### config.mk
export PLATFORM = ihp-sg13g2
export DESIGN_NAME = fir_mac_scheduler
export DESIGN_NICKNAME = d
export VERILOG_FILES = /design/src/rtl/fir_mac_scheduler.sv
export SDC_FILE = /design/constraint.sdc
export NUM_CORES = 1
export LEC_CHECK = 0
export ABC_AREA = 1
export BUFFER_PORTS_ARGS = -buffer_cell sg13g2_buf_2
export CAP_MARGIN = 20
export CORE_MARGIN = 20
export CORE_UTILIZATION = 55
export CTS_BUF_LIST = sg13g2_buf_2 sg13g2_buf_4 sg13g2_buf_8
export DETAILED_ROUTE_END_ITERATION = 7
export HOLD_SLACK_MARGIN = 0.12
export PLACE_DENSITY = 0.78
export SLEW_MARGIN = 20
export SYNTH_ARGS = -nofsm -noshare
export SYNTH_HDL_FRONTEND = slang
export SYNTH_SLANG_ARGS = --single-unit
### constraint.sdc
create_clock -name clk -period 4.44 [get_ports clk]
set_clock_uncertainty 0.2 [all_clocks]
set_input_delay 0.888 -clock clk [delete_from_list [all_inputs] [get_ports clk]]
set_output_delay 0.888 -clock clk [all_outputs]
set_load 0.05 [all_outputs]
### src/rtl/fir_mac_scheduler.sv
// Time-multiplexed FIR filter: one shared signed multiplier walks the taps one per
// cycle; valid/ready input, result held on the output until accepted.
module fir_mac_scheduler #(
    parameter int NTAPS = 4,
    parameter int W     = 8,
    parameter int ACC_W = 18,
    localparam int AW   = $clog2(NTAPS)
) (
    input  logic                    clk,
    input  logic                    rst_n,
    input  logic                    coef_we,
    input  logic [AW-1:0]           coef_addr,
    input  logic signed [W-1:0]     coef_data,
    output logic                    coef_err,
    input  logic                    in_valid,
    input  logic signed [W-1:0]     in_data,
    output logic                    in_ready,
    output logic                    out_valid,
    output logic signed [ACC_W-1:0] out_data,
    input  logic                    out_ready,
    input  logic                    flush
);

    // Handshakes: a transfer happens on any rising edge where valid and ready are both
    // high; valid/data are held by the sender until then, and ready never waits on valid.

    typedef enum logic [1:0] {S_INIT, S_IDLE, S_MAC, S_OUT} state_t;

    localparam logic [AW-1:0] LAST = AW'(NTAPS - 1);

    state_t                  state, state_next;
    logic signed [W-1:0]     x [NTAPS];
    logic signed [W-1:0]     c [NTAPS];
    logic signed [ACC_W-1:0] acc, sum;
    logic [AW-1:0]           k;
    logic signed [W-1:0]     tap_c, tap_x;
    logic signed [2*W-1:0]   prod;
    logic                    accept, last_tap, addr_ok, coef_ok;

    assign in_ready = (state == S_IDLE);
    assign accept   = in_ready && in_valid;
    assign last_tap = (k == LAST);
    assign addr_ok  = ({1'b0, coef_addr} < (AW+1)'(NTAPS));
    // Coefficients are frozen while the MAC is walking them.
    assign coef_ok  = coef_we && addr_ok && (state != S_MAC);

    always_comb begin
        tap_c = '0;
        tap_x = '0;
        for (int i = 0; i < NTAPS; i++) begin
            if (k == AW'(i)) begin
                tap_c = c[i];
                tap_x = x[i];
            end
        end
    end

    assign prod = (2*W)'(tap_c) * (2*W)'(tap_x);
    assign sum  = acc + {{(ACC_W-2*W){prod[2*W-1]}}, prod};

    always_ff @(posedge clk or negedge rst_n) begin
        if (!rst_n) begin
            state <= S_INIT;
        end else begin
            state <= state_next;
        end
    end

    always_comb begin
        state_next = state;
        case (state)
            S_INIT: state_next = S_IDLE;
            S_IDLE: if (in_valid) state_next = S_MAC;
            S_MAC:  if (last_tap) state_next = S_OUT;
            S_OUT:  if (out_ready) state_next = S_IDLE;
            default: state_next = S_INIT;
        endcase
    end

    always_ff @(posedge clk or negedge rst_n) begin
        if (!rst_n) begin
            for (int i = 0; i < NTAPS; i++) begin
                x[i] <= '0;
                c[i] <= '0;
            end
            acc       <= '0;
            k         <= '0;
            out_valid <= 1'b0;
            out_data  <= '0;
            coef_err  <= 1'b0;
        end else begin
            coef_err <= coef_we && !coef_ok;
            for (int i = 0; i < NTAPS; i++) begin
                if (coef_ok && coef_addr == AW'(i)) begin
                    c[i] <= coef_data;
                end
            end

            // Flush wins over the shift, so a same-edge sample lands in an empty line.
            if (accept || (in_ready && flush)) begin
                for (int i = 1; i < NTAPS; i++) begin
                    x[i] <= flush ? '0 : x[i-1];
                end
                x[0] <= accept ? in_data : '0;
            end

            if (accept) begin
                acc <= '0;
                k   <= '0;
            end else if (state == S_MAC) begin
                acc <= sum;
                k   <= last_tap ? '0 : k + AW'(1);
            end

            if (state == S_MAC && last_tap) begin
                out_data  <= sum;
                out_valid <= 1'b1;
            end else if (state == S_OUT && out_ready) begin
                out_valid <= 1'b0;
            end
        end
    end

endmodule

==> impl_metrics.json, run 1 <==
{
  "cts_buffer_depth": 2,
  "cpMostUsedCell": "nand2_1",
  "rr_startpoint": "k[1]",
  "hold_class": "register to register",
  "dieArea_mm2": 0.0419,
  "syn-num-nets": 1231,
  "metal2Wirelength_mm": 15.5,
  "drive_gt1_share_pct": 11.5,
  "drv_cap": 0,
  "cts_tree": "built",
  "nFillCells": 1362,
  "startpoint": "k[1]",
  "yosys_warnings": 1,
  "endpoint_kind": "register",
  "routedWlPerCell_um": 20.5,
  "rows": 42,
  "worstSetupPathType": "register to register",
  "min_delay_worst_endpoint": "acc[9]",
  "start_util_pct": 57.2,
  "ys_seq_elements": 106,
  "report.final.hold_viol_count": 0,
  "core_area_mm2": 0.0261,
  "finalInstanceArea_mm2": 0.0172,
  "r2r_cells": 36,
  "vias_per_cell": 5.72,
  "wirelength_mm": 28.4,
  "gr-usage-metal2_pct": 23.9,
  "whs_path_depth": 2,
  "cp.required_ps": 4360,
  "antenna_cells": 0,
  "violations": "fanout limit",
  "ys_seq_area_share_pct": 34.8,
  "clk_pin_slew_ps": 30,
  "holdCritStartpoint": "acc[9]",
  "area_growth_pct": 15.1,
  "r2r_end": "acc[16]",
  "avgSynthCellArea_um2": 12.4,
  "busiest_layer": "Metal2",
  "cp_max_fo": 6,
  "crit_buf_inv": 6,
  "slew_headroom_pct": 86.0,
  "numCtsBuffers": 17,
  "ios": 45,
  "synthCells": 1207,
  "fmax_mhz": 249,
  "drc": 0,
  "grt_pass1_vias": 7946,
  "synth_area_leader_cell": "dfrbpq_1",
  "port_buffers": 44,
  "finalMaxSlewViolations": 0,
  "synth_area_mm2": 0.0149,
  "htreeDepth": 4,
  "cp_slowest_cell": "dfrbpq_1",
  "grt_overflow": 0,
  "max_stage_delay_ps": 230,
  "ant_nets": 0,
  "grt_use_metal4_pct": 0.211,
  "taps": 0,
  "die_h_um": 205,
  "setup_viol": 0,
  "fanout_violations": 1,
  "use_metal3_pct": 13.9,
  "synthDistinctLibCells": 30,
  "grt_pass1_wl_mm": 47.2,
  "metal3_wirelength_mm": 11.8,
  "crit_arrival_ps": 3940,
  "antenna_found_initial": 0,
  "layout_common_cells": "287 x nand2_1, 154 x inv_1, 136 x o21ai_1",
  "wl_metal4_mm": 1.11,
  "max_slew.worst_pin.slew_ps": 351,
  "grt_util_all_layers_pct": 9.22,
  "start_kind": "register",
  "clk_latency_ps": 240,
  "fin_crit_sh_pct": 90.5,
  "fin_crit_ps": 4020,
  "final_common_cell": "nand2_1",
  "fin_nets": 1405,
  "yosys-top-cells-area": "dfrbpq_1 35%, nand2_1 14%, o21ai_1 8.3%",
  "rrSetupSlack_ps": 420,
  "cts_sinks": 106,
  "die_w_um": 205,
  "vias": 7921,
  "firstDrtPassIters": 5,
  "yosysTopAreaCellShare_pct": 34.8,
  "cts_root_buf": "buf_8",
  "place_area_mm2": 0.0154,
  "dpl.hpwl_mm": 21.3,
  "gp_congestion": 0.512,
  "grt_max_degree": 17,
  "status": "finished, violations left",
  "drt_iter0_drc": 375,
  "path_delay_family": "simple AND/OR/NAND/NOR gates"
}
## area by class of cell
class	count	area, µm²	share of cell area (%)
clock buffer	17	401	2.33
clock inverter	6	32.7	0.190
inverter	161	914	5.32
multi-input combinational	906	8450	49.2
sequential	106	5190	30.2
timing repair buffer	189	2190	12.7
## stage by stage
stage                     hold slack (ps)  std cells  util [%]  setup TNS, ps  setup slack (ps)
after floorplan                      67.9       1207         -              0              1050
after global placement               77.5       1274      58.9              0               448
after detailed placement             81.9       1274      58.9              0               278
after CTS                             121       1377      65.6              0               256
after global routing                  134       1385      65.9          -43.2             -28.2
final                                 117       1385      65.9              0               420
## registers in the layout, summed over array words and instances, names as in the netlist
name and count:
acc 18, state 2, coef_err 1, c 32, x 32, out_valid 1
k 2, out_data 18
## logic make-up (layout without fill, tap and decap cells)
family                    after synthesis  after routing  synth area share (%)
xor gates and xnor gates              118            118                  11.5
DFF                                   106            106                  34.8
buffers and inverters                 195            373                  8.65
muxes                                   2              2                 0.243
and+or+nand+nor                       588            588                  32.2
AOI/OAI and AO/OA                     198            198                  12.6
## worst register-to-register path, delay by kind of cell, from the launching register on
kind / cells / stage delay (ps)
xor gates and xnor gates: 4 / 560
buffers and inverters: 6 / 650
and+or+nand+nor: 19 / 1560
AOI/OAI and AO/OA: 7 / 710
DFF: 1 / 230
## synth_stat cells (all sizes together)
master	n
o21ai	136
a21o	11
nand2	328
xor2	42
buf	34
a21oi	45
nand3b	1
inv	161
or2	3
nor2	114
nand4	5
xnor2	76
nand2b	16
dfrbpq	106
a22oi	6
mux2	2
nand3	91
nor2b	23
and2	5
nor3	2
## routing by layer
metal   part of all wire [%]  vias to the layer above
Metal1                     -                     4224
Metal4                   3.9                        0
Metal2                    55                     3536
Metal5                     0                        -
Metal3                    42                      161
## worst max-delay path by stage
stage / slack, ps / cells past startpoint / to
floorplan: 1050 / 31 / acc[16]
global placement: 450 / 35 / acc[16]
detailed placement: 280 / 31 / acc[16]
CTS: 260 / 31 / acc[16]
global route: -30 / 40 / acc[16]
finish: 420 / 36 / acc[16]
## repair_timing
item                                   CTS  global route
endpoints found under the hold margin   75             0
resized for setup                        0             9
setup endpoints to repair                0             8
setup buffers                            0             8
hold buffers                            80             0
Power of run 1 is not shown: default switching activity piles up to over one toggle a cycle in this logic, so the estimate is an artifact.
==> run 2, diff against run 1 <==
- CELL_PAD_IN_SITES_DETAIL_PLACEMENT: not set -> 1
- CELL_PAD_IN_SITES_GLOBAL_PLACEMENT: not set -> 2
- CORE_UTILIZATION: 55 -> 40
- PLACE_DENSITY: 0.78 -> 0.89
==> run 2 against run 1 <==
Setup slack better by 12 ps. Global-route usage down 1.1 points. Cell count up 1.4%. Via count up 1.5%. Critical endpoint is now out_data[17]. The flow still finishes with violations (fanout limit).
==> impl_metrics.json, run 2 (synthesis results as in run 1) <==
{
  "status": "finished, violations left",
  "violations": "fanout limit",
  "fin_cells": 1405,
  "final_common_cell": "nand2_1",
  "fanout_violations": 1,
  "layout_common_cells": "286 x nand2_1, 154 x inv_1, 136 x o21ai_1",
  "rsz0062_at_grt": "false",
  "die_h_um": 233,
  "fin_crit_ps": 4010,
  "grt_max_degree": 17,
  "endpoint_kind": "register",
  "multi_input_area_mm2": 0.00845,
  "clk_latency_ps": 240,
  "slew_headroom_pct": 88.1,
  "cp_slowest_cell": "dfrbpq_2",
  "drv_cap": 0,
  "gp_congestion": 0.490,
  "port_buffers": 44,
  "grt_pass1_wl_mm": 52.9,
  "worstSetupPathType": "register to register",
  "fin_nets": 1425,
  "core_area_mm2": 0.0364,
  "dieArea_mm2": 0.0543,
  "crit_arrival_ps": 3930,
  "cp_max_fo": 8,
  "report.final.hold_viol_count": 0,
  "drt_iter0_drc": 318,
  "taps": 0,
  "antenna_found_initial": 0,
  "cts_tree": "built",
  "max_slew.worst_pin.slew_ps": 299,
  "vias_per_cell": 5.72,
  "ios": 45,
  "start_util_pct": 41.0,
  "grt_overflow": 0,
  "grt_util_all_layers_pct": 8.08,
  "rows": 50,
  "setup_tns_ps": 0,
  "cp.required_ps": 4370,
  "clk_pin_slew_ps": 40,
  "dpl.hpwl_mm": 25.0,
  "antenna_cells": 0,
  "start_kind": "register",
  "seqCellArea_mm2": 0.00520,
  "setup_viol": 0,
  "die_w_um": 233,
  "routedWlPerCell_um": 23.2,
  "pre_cts_slack_ps": 196,
  "fmax_mhz": 250,
  "firstDrtPassIters": 4,
  "dp.cells": 1277,
  "hold_class": "register to register",
  "nFillCells": 2734,
  "area_growth_pct": 16.5,
  "ant_nets": 0,
  "cts_sinks": 106,
  "cts_buffer_depth": 2,
  "max_stage_delay_ps": 220,
  "drive_gt1_share_pct": 12.0,
  "cpMostUsedCell": "nand2_2",
  "finalWorstSetupSlack_ps": 432,
  "numCtsBuffers": 17,
  "vias": 8038,
  "drc": 0,
  "wirelength_mm": 32.6,
  "finalMaxSlewViolations": 0,
  "cts_root_buf": "buf_8",
  "fin_crit_sh_pct": 90.3,
  "reg.largest.list": "c: 32 flops, x: 32 flops",
  "grt_pass1_vias": 8425,
  "htreeDepth": 4
}
-- run 2: cell types whose count changed in the layout (fill, tap and decap cells not counted), moves of 2 or more --
cell | previous run | this run
buf_1 | 60 | 73
dfrbpq_1 | 106 | 104
buf_8 | 17 | 19
buf_2 | 49 | 53
dfrbpq_2 | 0 | 2
-- run 2: final cells by class --
| type | instances | share of cell area, % |
|---|---|---|
| clock buffers | 17 | 2.31 |
| clock inverters | 6 | 0.188 |
| inverters | 161 | 5.26 |
| multi-input cells | 906 | 48.6 |
| flip-flops and latches | 106 | 29.9 |
| repair buffers | 209 | 13.7 |
-- run 2: metrics by stage --
step                cell area, µm²  hold slack [ps]  utilization [%]
finish                       17400              115             47.7
global route                 17400              127             47.7
CTS                          17100              120             47.1
detailed placement           15400             81.9             42.3
global placement             15400             77.4             42.3
floorplan                    14900             67.9                -
-- run 2: path summary, 6_finish.rpt --
kind | from | slack [ps] | endpoint | cells after the start
worst min register to register | x[28] | 120 | x[20] | 2
max in group asynchronous | rst_n | 2300 | x[25] | 5
worst max register to register | k[1] | 430 | out_data[17] | 35
worst min-delay path | x[28] | 120 | x[20] | 2
min in group asynchronous | rst_n | 660 | out_data[12] | 1
worst max-delay path | k[1] | 430 | out_data[17] | 35
-- run 2: timing repair --
action,4_1_cts,5_1_grt
resized for setup,0,11
setup endpoints to repair,0,12
hold buffers,80,0
endpoints found under the hold margin,76,0
setup buffers,0,25
-- run 2: metal layers --
layer | share of wire (%) | GRT usage, % | routed length [µm] | up-vias
Metal5 | 0.064 | 0 | 21 | -
Metal4 | 1.4 | 0 | 472 | 4
Metal3 | 41 | 12.1 | 13400 | 80
Metal2 | 57 | 21.3 | 18700 | 3685
Metal1 | - | - | - | 4269
-- run 2: critical path, delay by kind of cell (launching register included) --
| kind | cells | cell delay [ps] |
|---|---|---|
| and+or+nand+nor | 19 | 1470 |
| buffers and inverters | 6 | 580 |
| xor gates and xnor gates | 7 | 1110 |
| DFF | 1 | 220 |
| AOI/OAI and AO/OA | 3 | 290 |
Power of run 2 is left out for the same reason.
==> run 3, diff against run 2 <==
- BUFFER_PORTS_ARGS: -buffer_cell sg13g2_buf_2 -> -buffer_cell sg13g2_buf_4
- PLACE_DENSITY: 0.89 -> not set
- PLACE_DENSITY_LB_ADDON: not set -> 0.25
==> run 3 against run 2 <==
Register-to-register slack better by 20 ps. Sequential cell count unchanged. The run still ends with fanout limit unresolved. Routed wire length barely moved. Die area unchanged. Global-route usage is essentially flat. Via count is 1.9% lower. Critical path type unchanged. Setup slack improved by 19 ps. Non-clock buffer count fell by 9. Count of clock-buffer cells in the layout unchanged. First-iteration DRC count increased by 4.1%. Cell area rose by 0.91%. Core utilization grew 0.43 points.
==> impl_metrics.json, run 3 (synthesis results as in run 1) <==
{
  "worstSetupPathType": "register to register",
  "r2r_end": "out_data[17]",
  "drv_cap": 0,
  "max_stage_delay_ps": 230,
  "firstDrtPassIters": 4,
  "gr-usage-metal2_pct": 21.0,
  "cts_root_buf": "buf_8",
  "clk_latency_ps": 240,
  "dpl.hpwl_mm": 25.6,
  "ant_nets": 0,
  "startpoint": "k[1]",
  "slew_headroom_pct": 86.2,
  "rows": 50,
  "drive_gt1_share_pct": 12.0,
  "fin_nets": 1416,
  "grt_util_all_layers_pct": 8.12,
  "clk_pin_slew_ps": 40,
  "htreeDepth": 4,
  "cp_max_fo": 7,
  "grt_pass1_wl_mm": 52.8,
  "fin_crit_sh_pct": 89.8,
  "routedWlPerCell_um": 23.4,
  "crit_end": "out_data[17]",
  "fin_cells": 1396,
  "setup_viol": 0,
  "start_util_pct": 41.0,
  "endpoint_kind": "register",
  "dp.cells": 1272,
  "grt_use_metal4_pct": 0,
  "drt_iter0_drc": 331,
  "fmax_mhz": 251,
  "port_buffers": 44,
  "report.final.hold_viol_count": 0,
  "start_kind": "register",
  "dieArea_mm2": 0.0543,
  "antenna_cells": 0,
  "area_growth_pct": 17.5,
  "use_metal3_pct": 12.4,
  "setup_tns_ps": 0,
  "fin_crit_ps": 3990,
  "antenna_found_initial": 0,
  "taps": 0,
  "cts_sinks": 106,
  "final_common_cell": "nand2_1",
  "crit_arrival_ps": 3910,
  "grt_overflow": 0,
  "rrSetupSlack_ps": 450,
  "fanout_violations": 1,
  "die_h_um": 233,
  "cp_slowest_cell": "dfrbpq_2",
  "vias": 7883,
  "core_area_mm2": 0.0364,
  "grt_pass1_vias": 8422,
  "cp.required_ps": 4360,
  "hold_class": "register to register",
  "cts_buffer_depth": 2,
  "whs_path_depth": 2,
  "rr_startpoint": "k[1]",
  "busiest_layer": "Metal2",
  "wirelength_mm": 32.6,
  "max_slew.worst_pin.slew_ps": 345,
  "vias_per_cell": 5.65,
  "finalMaxSlewViolations": 0,
  "gp_congestion": 0.480,
  "r2r_cells": 34,
  "grt_max_degree": 17,
  "status": "finished, violations left",
  "numCtsBuffers": 17,
  "reg.largest.list": "c: 32 flops, x: 32 flops",
  "layout_common_cells": "284 x nand2_1, 154 x inv_1, 136 x o21ai_1",
  "ios": 45,
  "drc": 0,
  "rsz0062_at_grt": "false",
  "cts_tree": "built",
  "die_w_um": 233,
  "violations": "fanout limit"
}
==> run 3: changes by cell type in the layout (fill, tap and decap cells not counted), sizes merged <==
cell / delta
buf: -7
dlygate4sd3: -2
==> run 3: metrics by stage <==
step,util (%),hold slack [ps],area [µm²],setup WS [ps]
after floorplan,-,67.9,14900,1050
after global placement,42.8,77.8,15600,314
after detailed placement,42.8,81.0,15600,193
after CTS,47.5,120,17300,163
after global routing,48.2,131,17500,14.6
final,48.2,115,17500,452
==> run 3: repair_timing <==
action                                  in CTS  in global routing
hold endpoints to repair                    77                  0
setup buffers                                0                 23
gates resized for setup                      0                 15
endpoints found under the setup margin       0                 10
hold buffers                                78                  0
==> run 3: worst min path at each step <==
stage	start	to	slack, ps
final	out_data[7]	out_data[7]	120
after global routing	x[17]	x[9]	130
after CTS	acc[2]	acc[2]	120
after detailed placement	x[10]	x[10]	80
after global placement	c[26]	c[26]	80
after floorplan	acc[10]	acc[10]	70
==> run 3: final cells by class <==
cell class,count,area [µm²]
Clock buffer,17,401
Clock inverter,6,32.7
Fill cell,2686,18900
Inverter,161,914
Multi-Input combinational cell,906,8460
Sequential cell,106,5200
Timing Repair Buffer,200,2520
==> run 3: critical path: cells and delay by family, from the launching register on <==
kind	cells	cell delay, ps
simple gates	18	1490
compound gates	7	880
buf+inv	6	610
xor+xnor	3	450
flops	1	230
==> run 3: routing by layer <==
layer	part of all wire [%]	wire, µm
Metal2	57	18700
Metal3	41	13500
Metal5	0	0
Metal4	1.3	430
Power of run 3 is left out for the same reason.
